`src/rtl/lsu_mem_stage_pkg.sv`:
```
// Shared types for the MEM-stage load/store unit: decoded control, FSM states,
// captured memory request and the funct3 load/store width codes.
package lsu_mem_stage_pkg;

  localparam logic [2:0] F3_B  = 3'b000;
  localparam logic [2:0] F3_H  = 3'b001;
  localparam logic [2:0] F3_W  = 3'b010;
  localparam logic [2:0] F3_BU = 3'b100;
  localparam logic [2:0] F3_HU = 3'b101;

  typedef struct packed {
    logic       mem_read;
    logic       mem_write;
    logic [2:0] funct3;
    logic       reg_write;
  } control_type;

  typedef enum logic [1:0] {
    LSU_IDLE,
    LSU_REQ,
    LSU_WAIT
  } lsu_state_e;

  typedef struct packed {
    logic [31:0] addr;
    logic        we;
    logic [3:0]  be;
    logic [31:0] wdata;
  } lsu_req_t;

  // A faulting instruction must never update the register file.
  function automatic control_type lsu_kill_wr(control_type c);
    control_type r;
    r           = c;
    r.reg_write = 1'b0;
    return r;
  endfunction

endpackage

```
`src/rtl/lsu_mem_stage_if.sv`:
```
// Data-memory port: valid/ready request channel plus valid-only response channel.
interface lsu_mem_stage_if #(
  parameter int ADDR_W = 32
);
  logic              dmem_req_valid;
  logic              dmem_req_ready;
  logic [ADDR_W-1:0] dmem_req_addr;
  logic              dmem_req_we;
  logic [3:0]        dmem_req_be;
  logic [31:0]       dmem_req_wdata;
  logic              dmem_rsp_valid;
  logic [31:0]       dmem_rsp_rdata;
  logic              dmem_rsp_err;

  modport master (
    output dmem_req_valid, dmem_req_addr, dmem_req_we, dmem_req_be, dmem_req_wdata,
    input  dmem_req_ready, dmem_rsp_valid, dmem_rsp_rdata, dmem_rsp_err
  );

  modport slave (
    input  dmem_req_valid, dmem_req_addr, dmem_req_we, dmem_req_be, dmem_req_wdata,
    output dmem_req_ready, dmem_rsp_valid, dmem_rsp_rdata, dmem_rsp_err
  );
endinterface

```
`src/rtl/lsu_mem_stage_data_align.sv`:
```
// Combinational lane steering: store byte enables/data and misalignment for the
// incoming instruction, load extraction and extension for the returning word.
module lsu_mem_stage_data_align
  import lsu_mem_stage_pkg::*;
(
  input  logic [1:0]  st_off_i,
  input  logic [2:0]  st_funct3_i,
  input  logic [31:0] st_data_i,
  output logic [3:0]  st_be_o,
  output logic [31:0] st_wdata_o,
  output logic        misalign_o,
  input  logic [1:0]  ld_off_i,
  input  logic [2:0]  ld_funct3_i,
  input  logic [31:0] ld_word_i,
  output logic [31:0] ld_data_o
);
  logic [31:0] ld_shift;

  always_comb begin
    st_wdata_o = st_data_i << {st_off_i, 3'b000};
    case (st_funct3_i)
      F3_B, F3_BU: begin
        st_be_o    = 4'b0001 << st_off_i;
        misalign_o = 1'b0;
      end
      F3_H, F3_HU: begin
        st_be_o    = 4'b0011 << st_off_i;
        misalign_o = st_off_i[0];
      end
      // Unknown widths behave as full words.
      default: begin
        st_be_o    = 4'b1111;
        misalign_o = |st_off_i;
      end
    endcase
  end

  always_comb begin
    ld_shift = ld_word_i >> {ld_off_i, 3'b000};
    case (ld_funct3_i)
      F3_B:    ld_data_o = {{24{ld_shift[7]}}, ld_shift[7:0]};
      F3_BU:   ld_data_o = {24'h0, ld_shift[7:0]};
      F3_H:    ld_data_o = {{16{ld_shift[15]}}, ld_shift[15:0]};
      F3_HU:   ld_data_o = {16'h0, ld_shift[15:0]};
      default: ld_data_o = ld_word_i;
    endcase
  end
endmodule

```
`src/rtl/lsu_mem_stage.sv`:
```
// MEM-stage load/store unit: issues one data-memory request per memory instruction,
// stalls upstream until the response (or timeout) and fills the MEM/WB register.
module lsu_mem_stage
  import lsu_mem_stage_pkg::*;
#(
  parameter int ADDR_W  = 32,
  parameter int TIMEOUT = 255
) (
  input  logic                   clk,
  input  logic                   reset,
  input  logic                   ex_valid,
  input  logic [31:0]            alu_data_in,
  input  logic [31:0]            memory_data_in,
  input  control_type            control_in,
  output logic                   stall,
  lsu_mem_stage_if.master        dmem,
  output logic                   wb_valid,
  output logic [31:0]            alu_data_out,
  output logic [31:0]            memory_data_out,
  output control_type            control_out,
  output logic                   misalign,
  output logic                   bus_err
);
  localparam int TIMEOUT_W = $clog2(TIMEOUT + 1);
  localparam int CNT_W     = (TIMEOUT_W < 1) ? 1 : TIMEOUT_W;
  localparam logic [CNT_W:0] TO_LIMIT = (CNT_W + 1)'(TIMEOUT);

  lsu_state_e     state_q;
  lsu_req_t       req_q;
  control_type    ctrl_q;
  logic [31:0]    alu_q;
  logic [CNT_W-1:0] cnt_q;

  logic           wb_valid_q;
  logic [31:0]    wb_alu_q;
  logic [31:0]    wb_mem_q;
  control_type    wb_ctrl_q;
  logic           wb_mis_q;
  logic           wb_err_q;

  logic [3:0]     st_be;
  logic [31:0]    st_wdata;
  logic           ex_mis;
  logic [31:0]    ld_data;
  logic           mem_op;
  logic           issue;
  logic           timeout;
  logic [CNT_W:0] cnt_inc;
  lsu_req_t       req_new;
  lsu_req_t       req_cur;

  lsu_mem_stage_data_align u_align (
    .st_off_i    (alu_data_in[1:0]),
    .st_funct3_i (control_in.funct3),
    .st_data_i   (memory_data_in),
    .st_be_o     (st_be),
    .st_wdata_o  (st_wdata),
    .misalign_o  (ex_mis),
    .ld_off_i    (req_q.addr[1:0]),
    .ld_funct3_i (ctrl_q.funct3),
    .ld_word_i   (dmem.dmem_rsp_rdata),
    .ld_data_o   (ld_data)
  );

  always_comb begin
    mem_op        = ex_valid & (control_in.mem_read | control_in.mem_write);
    issue         = (state_q == LSU_IDLE) & mem_op & ~ex_mis;
    cnt_inc       = {1'b0, cnt_q} + {{CNT_W{1'b0}}, 1'b1};
    timeout       = (TIMEOUT != 0) && (state_q == LSU_WAIT) && (cnt_inc == TO_LIMIT);
    req_new.addr  = alu_data_in;
    req_new.we    = control_in.mem_write;
    req_new.be    = control_in.mem_write ? st_be : 4'b1111;
    req_new.wdata = st_wdata;
    // In IDLE the request goes out the same cycle, straight from EX/MEM.
    req_cur       = (state_q == LSU_IDLE) ? req_new : req_q;
  end

  assign dmem.dmem_req_valid = issue | (state_q == LSU_REQ);
  assign dmem.dmem_req_addr  = req_cur.addr[ADDR_W-1:0];
  assign dmem.dmem_req_we    = req_cur.we;
  assign dmem.dmem_req_be    = req_cur.be;
  assign dmem.dmem_req_wdata = req_cur.wdata;

  assign stall = issue | (state_q == LSU_REQ) |
                 ((state_q == LSU_WAIT) & ~dmem.dmem_rsp_valid & ~timeout);

  always_ff @(posedge clk) begin
    if (reset) begin
      state_q    <= LSU_IDLE;
      req_q      <= '0;
      ctrl_q     <= '0;
      alu_q      <= '0;
      cnt_q      <= '0;
      wb_valid_q <= 1'b0;
      wb_alu_q   <= '0;
      wb_mem_q   <= '0;
      wb_ctrl_q  <= '0;
      wb_mis_q   <= 1'b0;
      wb_err_q   <= 1'b0;
    end else begin
      wb_valid_q <= 1'b0;
      unique case (state_q)
        LSU_IDLE: begin
          if (issue) begin
            req_q   <= req_new;
            ctrl_q  <= control_in;
            alu_q   <= alu_data_in;
            cnt_q   <= '0;
            state_q <= dmem.dmem_req_ready ? LSU_WAIT : LSU_REQ;
          end else if (ex_valid) begin
            wb_valid_q <= 1'b1;
            wb_alu_q   <= alu_data_in;
            wb_mem_q   <= '0;
            wb_ctrl_q  <= (mem_op & ex_mis) ? lsu_kill_wr(control_in) : control_in;
            wb_mis_q   <= mem_op & ex_mis;
            wb_err_q   <= 1'b0;
          end
        end
        LSU_REQ: begin
          if (dmem.dmem_req_ready) begin
            cnt_q   <= '0;
            state_q <= LSU_WAIT;
          end
        end
        LSU_WAIT: begin
          if (dmem.dmem_rsp_valid) begin
            wb_valid_q <= 1'b1;
            wb_alu_q   <= alu_q;
            wb_mem_q   <= (ctrl_q.mem_read & ~dmem.dmem_rsp_err) ? ld_data : 32'h0;
            wb_ctrl_q  <= dmem.dmem_rsp_err ? lsu_kill_wr(ctrl_q) : ctrl_q;
            wb_mis_q   <= 1'b0;
            wb_err_q   <= dmem.dmem_rsp_err;
            state_q    <= LSU_IDLE;
          end else if (timeout) begin
            wb_valid_q <= 1'b1;
            wb_alu_q   <= alu_q;
            wb_mem_q   <= '0;
            wb_ctrl_q  <= lsu_kill_wr(ctrl_q);
            wb_mis_q   <= 1'b0;
            wb_err_q   <= 1'b1;
            state_q    <= LSU_IDLE;
          end else begin
            cnt_q <= cnt_inc[CNT_W-1:0];
          end
        end
        default: state_q <= LSU_IDLE;
      endcase
    end
  end

  assign wb_valid        = wb_valid_q;
  assign alu_data_out    = wb_alu_q;
  assign memory_data_out = wb_mem_q;
  assign control_out     = wb_ctrl_q;
  assign misalign        = wb_mis_q;
  assign bus_err         = wb_err_q;
endmodule

```
`src/flat_wrapper.sv`:
```
// flat-port wrapper written by rule: the top's interface ports become plain ports
module lsu_mem_stage_flat import lsu_mem_stage_pkg::*;
#(
  parameter int ADDR_W  = 32,
  parameter int TIMEOUT = 255
)
  (clk, reset, ex_valid, alu_data_in, memory_data_in, control_in, stall, wb_valid, alu_data_out, memory_data_out, control_out, misalign, bus_err, dmem_dmem_req_valid, dmem_dmem_req_addr, dmem_dmem_req_we, dmem_dmem_req_be, dmem_dmem_req_wdata, dmem_dmem_req_ready, dmem_dmem_rsp_valid, dmem_dmem_rsp_rdata, dmem_dmem_rsp_err);
  lsu_mem_stage_if #(.ADDR_W(ADDR_W)) dmem_i ();
  input  logic clk;
  input  logic reset;
  input  logic ex_valid;
  input  logic [31:0] alu_data_in;
  input  logic [31:0] memory_data_in;
  input  control_type control_in;
  output logic stall;
  output logic wb_valid;
  output logic [31:0] alu_data_out;
  output logic [31:0] memory_data_out;
  output control_type control_out;
  output logic misalign;
  output logic bus_err;
  output wire logic [$bits(dmem_i.dmem_req_valid)-1:0] dmem_dmem_req_valid;
  output wire logic [$bits(dmem_i.dmem_req_addr)-1:0] dmem_dmem_req_addr;
  output wire logic [$bits(dmem_i.dmem_req_we)-1:0] dmem_dmem_req_we;
  output wire logic [$bits(dmem_i.dmem_req_be)-1:0] dmem_dmem_req_be;
  output wire logic [$bits(dmem_i.dmem_req_wdata)-1:0] dmem_dmem_req_wdata;
  input wire logic [$bits(dmem_i.dmem_req_ready)-1:0] dmem_dmem_req_ready;
  input wire logic [$bits(dmem_i.dmem_rsp_valid)-1:0] dmem_dmem_rsp_valid;
  input wire logic [$bits(dmem_i.dmem_rsp_rdata)-1:0] dmem_dmem_rsp_rdata;
  input wire logic [$bits(dmem_i.dmem_rsp_err)-1:0] dmem_dmem_rsp_err;
  assign dmem_dmem_req_valid = dmem_i.dmem_req_valid;
  assign dmem_dmem_req_addr = dmem_i.dmem_req_addr;
  assign dmem_dmem_req_we = dmem_i.dmem_req_we;
  assign dmem_dmem_req_be = dmem_i.dmem_req_be;
  assign dmem_dmem_req_wdata = dmem_i.dmem_req_wdata;
  assign dmem_i.dmem_req_ready = dmem_dmem_req_ready;
  assign dmem_i.dmem_rsp_valid = dmem_dmem_rsp_valid;
  assign dmem_i.dmem_rsp_rdata = dmem_dmem_rsp_rdata;
  assign dmem_i.dmem_rsp_err = dmem_dmem_rsp_err;
  lsu_mem_stage #(.ADDR_W(ADDR_W), .TIMEOUT(TIMEOUT)) u_core (.clk(clk), .reset(reset), .ex_valid(ex_valid), .alu_data_in(alu_data_in), .memory_data_in(memory_data_in), .control_in(control_in), .stall(stall), .dmem(dmem_i), .wb_valid(wb_valid), .alu_data_out(alu_data_out), .memory_data_out(memory_data_out), .control_out(control_out), .misalign(misalign), .bus_err(bus_err));
endmodule
```
`config.mk`:
```
export PLATFORM = ihp-sg13g2
export DESIGN_NAME = lsu_mem_stage_flat
export DESIGN_NICKNAME = d
export VERILOG_FILES = /design/src/rtl/lsu_mem_stage_pkg.sv /design/src/rtl/lsu_mem_stage_if.sv /design/src/rtl/lsu_mem_stage_data_align.sv /design/src/rtl/lsu_mem_stage.sv /design/src/flat_wrapper.sv
export SDC_FILE = /design/constraint.sdc
export NUM_CORES = 1
export LEC_CHECK = 0
export BUFFER_PORTS_ARGS = -buffer_cell sg13g2_buf_2
export CORE_ASPECT_RATIO = 0.7
export CORE_UTILIZATION = 59
export CTS_CLUSTER_SIZE = 7
export DETAILED_ROUTE_END_ITERATION = 6
export PLACE_DENSITY = 0.88
export SLEW_MARGIN = 25
export SYNTH_ARGS = -nofsm -noshare
export SYNTH_HDL_FRONTEND = slang
export SYNTH_SLANG_ARGS = --single-unit
```
`constraint.sdc`:
```
create_clock -name clk -period 3.4 [get_ports clk]
set_input_delay 0.51 -clock clk [delete_from_list [all_inputs] [get_ports clk]]
set_output_delay 0.51 -clock clk [all_outputs]
set_load 0.1 [all_outputs]
```
Yosys cells after proc, flatten, opt, wreduce, memory -nomap -nowiden
Index checks and enable logic that the tools add are counted.

word-level totals
  register bits = 157
  input bits = 108
  output and inout bits = 144
  logic and storage cells = 115

cells by class
  $add $sub $neg = 1
  reduce and logical (&&, ||, !) cells = 13
  bitwise logic cells = 14
  equal/unequal tests = 16
  shift operators = 4
  multiplexer cells = 49

operator list
  cell                                           number
  two-way mux 32 bit                             9
  one-hot mux 32 bit (2 select lines)            2
  one-hot mux 32 bit (4 select lines)            1
  two-way mux 69 bit                             1
  two-way mux 8 bit                              4
  left shift 32 x 5 -> 32 bit                    1
  >> shifter 32 x 5 -> 16 bit                    1
  two-way mux 6 bit                              4
  one-hot mux 8 bit (3 select lines)             1
  two-way mux 1 bit                              14
  == test 3 bit, second input constant           4
  one-hot mux 6 bit (2 select lines)             1
  two-way mux 2 bit                              5
  != test 2 bit, second input constant           5
  adder 8 x 1 -> 9 bit, second input constant    1
  == test 9 x 8 -> 1 bit, second input constant  1
  one-hot mux 1 bit (2 select lines)             4
  one-hot mux 4 bit (2 select lines)             1
  AND 1 bit                                      7
  == test 3 x 1 -> 1 bit, second input constant  2
  zero test 3 bit                                2
  one-hot mux 2 bit (3 select lines)             1
  OR reduction 2 bit                             3
  AND reduction 5 bit                            1
  16 further kinds                               21

Longest topological paths before layout
Gate-level depths: netlist (run 1).

  depth in word-level cells = 8
  gate-level depth with buffers = 9
  depth with buffers taken out = 5

Modules after synthesis
From an unflattened synthesis (run 1), not the netlist that was laid out.

second synthesis, totals
  cell total of the unflattened synthesis = 1084
  area, all modules = 17214.0 sq um

by module, submodules not included
  module                    seq. area each (sq um)  cells an instance  area an instance (sq um)  times used
  lsu_mem_stage             7691.2                  849                14722.0                   1
  lsu_mem_stage_data_align  0.0                     235                2492.0                    1

Worst setup path after synthesis (run 1)
Ideal clock, no wire load.

  path kind = input to output
  start = input alu_data_in[0]
  end = output stall
  cell stages on the path = 8
  data arrival time = 1842 ps
  required time = 2890 ps
  path slack = 1048 ps
  path buffers = 4
  path through = buf_2 a21o_1 a21o_1 buf_2 or2_1 buf_4 buf_2 nand3_1

on the way
  word-level cells in the longest chain between the ends = 6

RTL lines
  what                                  line                            text
  start, declared                       flat_wrapper.sv:12              input logic [31:0] alu_data_in;
  OR reduction 2 bit                    lsu_mem_stage_data_align.sv:33  misalign_o = |st_off_i;
  one-hot mux 1 bit (2 select lines) *  lsu_mem_stage_data_align.sv:21  case (st_funct3_i)
  inverter 1 bit *                      lsu_mem_stage.sv:67             issue = (state_q == LSU_IDLE) & mem_op & ~ex_mis;
  AND 1 bit *                           lsu_mem_stage.sv:67
  OR 1 bit * (2 in a row)               lsu_mem_stage.sv:84             assign stall = issue | (state_q == LSU_REQ) |
  end, declared                         flat_wrapper.sv:15              output logic stall;

Every way passes the cells marked *; elsewhere a longest branch is shown, timed or not.

Worst setup path after layout (run 1)
  start = register u_core.state_q[0]
  end = output dmem_dmem_req_wdata[0]

on the way
  word-level cells in the longest chain between the ends = 2

RTL lines
  what                    line                  text
  start, declared         lsu_mem_stage.sv:28   lsu_state_e state_q;
  start signal, assigned  lsu_mem_stage.sv:109  state_q <= dmem.dmem_req_ready ? LSU_WAIT : LSU_REQ;
  zero test 2 bit         lsu_mem_stage.sv:75   req_cur = (state_q == LSU_IDLE) ? req_new : req_q;
  two-way mux 69 bit      lsu_mem_stage.sv:75
  end, declared           flat_wrapper.sv:26    output wire logic [$bits(dmem_i.dmem_req_wdata)-1:0] dmem_dmem_req_wdata;

Every way passes these cells.

==> results.yml, run 1 <==
logic_synthesis:
  syn_inst: 1099
  synthXorXnorAreaFrac_pct: 0.08593
  muxShareOfSynthArea_pct: 5.800
  ys_types: 32
  ys_seq_elements: 157
  synth_top_cell_area_share_pct: 45.53
  ys_seq_area_share_pct: 45.53
  synthFlopType: "dfrbpq_1"
  postSynthAreaPerCell_um2: 15.37
  synthTopCellsByArea: "dfrbpq_1 (46%), a21oi_1 (6.7%), nand2_1 (6.5%)"
  yosys.area.top_type: "dfrbpq_1"
  synth_compound_gate_area_share_pct: 18.60
  synth_area_um2: 16890
  ys_warn_count: 1
  synthSimpleGateAreaFrac_pct: 22.59
  synth_comb_area_leader: "simple AND/OR/NAND/NOR gates"
floorplan:
  rows: 37
  ios: 252
  die_x_um: 237.2
  tap_cells: 0
  die_y_um: 176.6
  core_area_um2: 28200
  die_area_um2: 41890
  start_util_pct: 59.91
worst_setup_path:
  reg2reg_depth: 10
  cp.required_ps: 2890
  crit_start: "u_core.state_q[0]"
  r2r-end: "u_core.req_q[63]"
  critPathCapture: "dmem_dmem_req_wdata[0]"
  path_class: "reg2out"
  crit_fanout: 8
  critPathLaunchType: "flop"
  reg2reg_from: "u_core.state_q[1]"
  arrival_ps: 2100
  end_kind: "output port"
  reg2reg_setup_slack_ps: 1480
power_and_ir_drop:
  p_int_uw: 4265
  comb_power_share_pct: 17.5
  peakVddDrop_mv: 7.363
  powerDensity_nw_per_um2: 260.6
  power.share.clock_pct: 35.7
  total_power_uw: 5662
  p_leak_uw: 0.5449
  switching_share_pct: 24.67
  p_switching_uw: 1397
  power_frac_seq_pct: 46.8
sta:
  drv_fanout: 1
  worst_slew_pin_slew_ps: 610.1
  skew_ps: 8.710
  hold_viol: 0
  maxSlewHeadroom_pct: 75.67
  max_freq_mhz: 382.7
  fin_crit_sh_pct: 76.85
  finalSetupViolations: 0
  period_needed_ps: 2613
  fin_tns_setup_ps: 0
  whs_ps: 291.9
  finalMaxSlewViolations: 0
  rsz0062_at_grt: "no"
layout:
  most-common-layout-cells: "buf_2 (252), dfrbpq_1 (157), tiehi (157)"
  postLayoutCoreUtil_pct: 77.05
  final_common_cell: "buf_2"
  fin_nets: 1686
  fill_cells: 1262
  multi_input_comb_area_um2: 7953
  drive_gt1_share_pct: 19.32
  seq_area_um2: 7691
  syn_to_final_growth_pct: 28.60
  insertedDiodeCount: 0
  final_area_um2: 21720
min_path:
  hold_class: "in2reg"
drt:
  vias_per_cell: 6.003
  wl_per_cell_um: 27.01
  drt.antenna.violating_nets: 0
  wl_mm: 42.65
  top_layer_used: "Metal5"
  dr.pass1.iters: 5
  dr.first_iter.drc_count: 737
  metal2Wirelength_mm: 22.52
  wl_metal4_mm: 1.859
  num_vias: 9479
  wl_metal3_mm: 18.25
  drc_errors: 0
place:
  port_buffers: 251
  place_congestion: 0.5359
  hpwl_mm: 33.78
  placed_area_um2: 20200
outcome:
  violations: "max-fanout violations"
  status: "complete, but fails checks"
global_routing:
  antenna_found_initial: 0
  grt_first_pass_wirelength_mm: 65.58
  grt_remaining_overflow: 0
  grt_pass1_vias: 9478
  grt_use_total_pct: 13.28
  grt_max_degree: 17
cts:
  cts.clk_slew.worst_paths_ps: 30
  cts.sinks: 157
  hold_buffers: 0
  htree_levels: 5
  clk_path_buf_depth: 3
  cts_resized: 0
  cts_setup_buffers: 0
  cts_buffers: 49
  cts_tree: "built"
  clk_latency_ps: 370
  cts_root_buffer: "buf_8"
flow_run:
  maxCapViolCount: 0
## cells by family after synthesis
group / count (synthesis)
muxes: 54
and+or+nand+nor: 447
buffers and inverters: 145
DFF: 157
xor gates and xnor gates: 1
AOI/OAI and AO/OA: 294
other: 1
## power by group through the flow
stage          Combinational [uW]  Sequential [uW]  Clock, uW
2_1_floorplan                 598             2810          0
3_3_place_gp                  964             2670          0
3_5_place_dp                  978             2670          0
4_1_cts                       984             2650       2030
5_1_grt                      1050             2660       2120
6_report                      990             2650       2020
## registers in the layout (all words and copies together), names as in the netlist
name                    flops
u_core.wb_valid             1
u_core.ctrl_q               5
u_core.control_out          6
u_core.alu_data_out        32
u_core.state_q              2
u_core.req_q               69
u_core.misalign             1
u_core.bus_err              1
u_core.cnt_q                8
u_core.memory_data_out     32
## layer usage
| metal | vias up | global-route usage (%) |
|---|---|---|
| Metal5 | - | 0 |
| Metal4 | 2 | 0.6216 |
| Metal3 | 336 | 20.92 |
| Metal2 | 4358 | 32.77 |
| Metal1 | 4783 | - |
## worst min-delay path by stage
stage / startpoint / to / slack [ps] / depth (start not counted)
after global placement: u_core.req_q[31] / u_core.req_q[31] / 290 / 2
final: dmem_dmem_req_ready / u_core.state_q[0] / 290 / 2
after detailed placement: u_core.misalign / u_core.misalign / 290 / 2
after CTS: dmem_dmem_req_ready / u_core.state_q[0] / 270 / 2
after floorplan: u_core.req_q[10] / u_core.req_q[10] / 280 / 2
after global routing: dmem_dmem_req_ready / u_core.state_q[0] / 260 / 2
## final cells by class
type / count / share of cell area, %
clock inverter: 3 / 0.07517
tie: 157 / 5.245
timing repair buffer: 382 / 14.87
inverter: 35 / 0.8770
clock buffer: 49 / 6.924
sequential: 157 / 35.40
multi-input combinational: 796 / 36.61
## worst max-delay path, cell delays in order (launching register included)
cell,delay [ps]
dfrbpq_1,220
nor2_1,420
buf_1,250
buf_1,190
buf_1,230
nand3_1,140
o21ai_1,60
buf_2,240
## synth_stat cells (2+ instances only)
| cell type | number |
|---|---|
| buf_2 | 34 |
| buf_1 | 56 |
| a21o_1 | 49 |
| nor2_2 | 2 |
| a22oi_1 | 14 |
| nor4_1 | 2 |
| or4_1 | 3 |
| nand2_1 | 152 |
| and2_1 | 63 |
| mux2_1 | 54 |
| nor3_1 | 98 |
| buf_4 | 15 |
| nor2_1 | 44 |
| o21ai_1 | 57 |
| buf_8 | 5 |
| or3_1 | 8 |
| dfrbpq_1 | 157 |
| or2_1 | 8 |
| and4_1 | 6 |
| nand3_1 | 28 |
| nand3b_1 | 3 |
| nand4_1 | 7 |
| nand2b_1 | 10 |
| inv_1 | 35 |
| a21oi_1 | 124 |
| a221oi_1 | 49 |
| nor2b_1 | 11 |
## per-stage QoR
| step | worst slack [ps] | std cells |
|---|---|---|
| after global routing | 640.2 | 1579 |
| after global placement | 1144 | 1527 |
| after detailed placement | 1060 | 1527 |
| after CTS | 775.1 | 1579 |
| after floorplan | 1048 | 1255 |
| final | 787.2 | 1579 |
(Power assumes the default switching activity.)
==> inputs of run 2 (changes only) <==
CORE_UTILIZATION = 50   (was 59)
PLACE_DENSITY = 0.79   (was 0.88)
clock period = 2.3 ns   (was 3.4 ns; I/O delays follow)
==> run 2 against run 1 <==
  * The flow still finishes with violations (max-fanout violations)
  * Core utilization down 9.6 points
  * Die area up 15%
  * Clock power rose by 48%
  * Critical path depth is 1 higher
  * Via count is 2.0% lower
  * Flip-flop and latch count stayed put
  * Sequential power grew 48%
==> results.yml, run 2 (same netlist as run 1, synthesis figures left out) <==
outcome:
  status: "complete, but fails checks"
  violations: "max-fanout violations"
layout:
  insertedDiodeCount: 0
  largest_register_ffs: 69
  final_common_cell: "buf_2"
  syn_to_final_growth_pct: 32.51
  final_area_um2: 22380
  fill_cells: 1641
  fin_nets: 1694
  largest-register: "u_core.req_q"
  drive_gt1_share_pct: 19.47
  most-common-layout-cells: "buf_2 (239), dfrbpq_1 (157), tiehi (157)"
drt:
  dr.pass1.iters: 4
  num_vias: 9287
  vias_per_cell: 5.852
  wl_mm: 42.24
  wl_per_cell_um: 26.62
  drc_errors: 0
  drt.antenna.violating_nets: 0
  dr.first_iter.drc_count: 688
floorplan:
  die_y_um: 188.8
  die_x_um: 254.7
  rows: 40
  core_area_um2: 33170
  tap_cells: 0
  ios: 252
  die_area_um2: 48080
  start_util_pct: 50.93
place:
  port_buffers: 251
  placed_area_um2: 20860
  dp_slack_ps: 386.6
  place_congestion: 0.5497
  hpwl_mm: 34.19
global_routing:
  grt_use_total_pct: 11.49
  grt_busiest_layer: "Metal2"
  gr-usage-metal2_pct: 27.29
  grt_first_pass_wirelength_mm: 65.68
  grt_util_metal4_pct: 0.2257
  antenna_found_initial: 0
  grt_remaining_overflow: 0
  grt_use_metal3_pct: 19.24
  grt_pass1_vias: 9686
  grt_max_degree: 17
sta:
  finalSetupViolations: 0
  max_freq_mhz: 482.4
  fin_crit_sh_pct: 90.12
  finalMaxSlewViolations: 0
  finalWorstSetupSlack_ps: 227.2
  maxSlewHeadroom_pct: 83.85
  drv_fanout: 1
  hold_viol: 0
  period_needed_ps: 2073
  worst_slew_pin_slew_ps: 404.9
  skew_ps: 6.095
  fin_tns_setup_ps: 0
  rsz0062_at_grt: "no"
cts:
  cts_setup_buffers: 0
  htree_levels: 5
  clk_path_buf_depth: 3
  cts_tree: "built"
  clk_latency_ps: 370
  cts_root_buffer: "buf_8"
  cts_buffers: 49
  cts_resized: 0
  cts.clk_slew.worst_paths_ps: 30
  cts.sinks: 157
  hold_buffers: 0
worst_setup_path:
  cp_cell_sequence: "inv_1 > nand2_1 > buf_1 > buf_1 > buf_1 > nor3_1 > a21o_1 > buf_2"
  crit_family: "buffers and inverters"
  crit_fanout: 8
  crit_path_max_incr_delay_ps: 210
  worst-path-buf-inv: 5
  reg2reg_from: "u_core.state_q[0]"
  path_depth: 8
  end_kind: "output port"
  cp_slowest_cell: "buf_2"
  path_class: "reg2out"
  reg2reg_setup_slack_ps: 610
  cp.required_ps: 1960
  reg2reg_depth: 7
  r2r-end: "u_core.alu_data_out[12]"
  arrival_ps: 1730
  cpMostUsedCell: "buf_1"
  critPathLaunchType: "flop"
power_and_ir_drop:
  powerDensity_nw_per_um2: 379.7
  peakVddDrop_mv: 8.371
  p_leak_uw: 0.8239
min_path:
  hold_depth: 2
  hold_class: "in2reg"
  worstHoldEndpoint: "u_core.state_q[0]"
  min_from: "dmem_dmem_req_ready"
flow_run:
  maxCapViolCount: 0
==> run 2: worst reg2reg max path, delay by kind of cell, from the launching register on <==
kind,cells,stage delay (ps)
AOI/OAI and AO/OA,2,340
DFF,1,220
buffers and inverters,3,690
and+or+nand+nor,2,300
==> run 2: routing by layer <==
layer | routed length (um) | vias to the layer above | part of all wire, %
Metal1 | - | 4794 | -
Metal3 | 19310 | 231 | 46
Metal4 | 1297 | 5 | 3.1
Metal5 | 10 | - | 0.024
Metal2 | 21630 | 4257 | 51
==> run 2: final cells by class <==
class / instances / area (um2) / share of cell area (%)
Multi-Input combinational cell: 796 / 7953 / 35.53
Sequential cell: 157 / 7691 / 34.36
Clock buffer: 49 / 1504 / 6.720
Inverter: 35 / 190.5 / 0.8511
Tie cell: 157 / 1139 / 5.090
Clock inverter: 3 / 16.33 / 0.07295
Timing Repair Buffer: 390 / 3890 / 17.38
==> run 2: worst max path at each step <==
stage | start | to | slack, ps
2_1_floorplan | alu_data_in[0] | stall | 280
3_3_place_gp | alu_data_in[0] | dmem_dmem_req_wdata[14] | 460
3_5_place_dp | alu_data_in[0] | dmem_dmem_req_wdata[14] | 390
4_1_cts | u_core.state_q[1] | dmem_dmem_req_wdata[14] | 240
5_1_grt | u_core.state_q[1] | dmem_dmem_req_wdata[14] | 60
6_report | u_core.state_q[1] | dmem_dmem_req_wdata[14] | 230
==> run 2: power by group <==
group	switching, uW	internal (uW)
logic	1110	480
clock network	927	2060
registers	54.9	3870
total	2090	6410
==> run 2: metrics by stage <==
| stage | hold WS, ps | instances | util (%) | power (uW) |
|---|---|---|---|---|
| after CTS | 106.6 | 1587 | 67.49 | 8520 |
| after global routing | 103.9 | 1587 | 67.49 | 8764 |
| final | 119.4 | 1587 | 67.49 | 8498 |
| after floorplan | 277.4 | 1255 | - | 5042 |
| after detailed placement | 291.7 | 1535 | 62.90 | 5523 |
| after global placement | 286.5 | 1535 | 62.90 | 5502 |
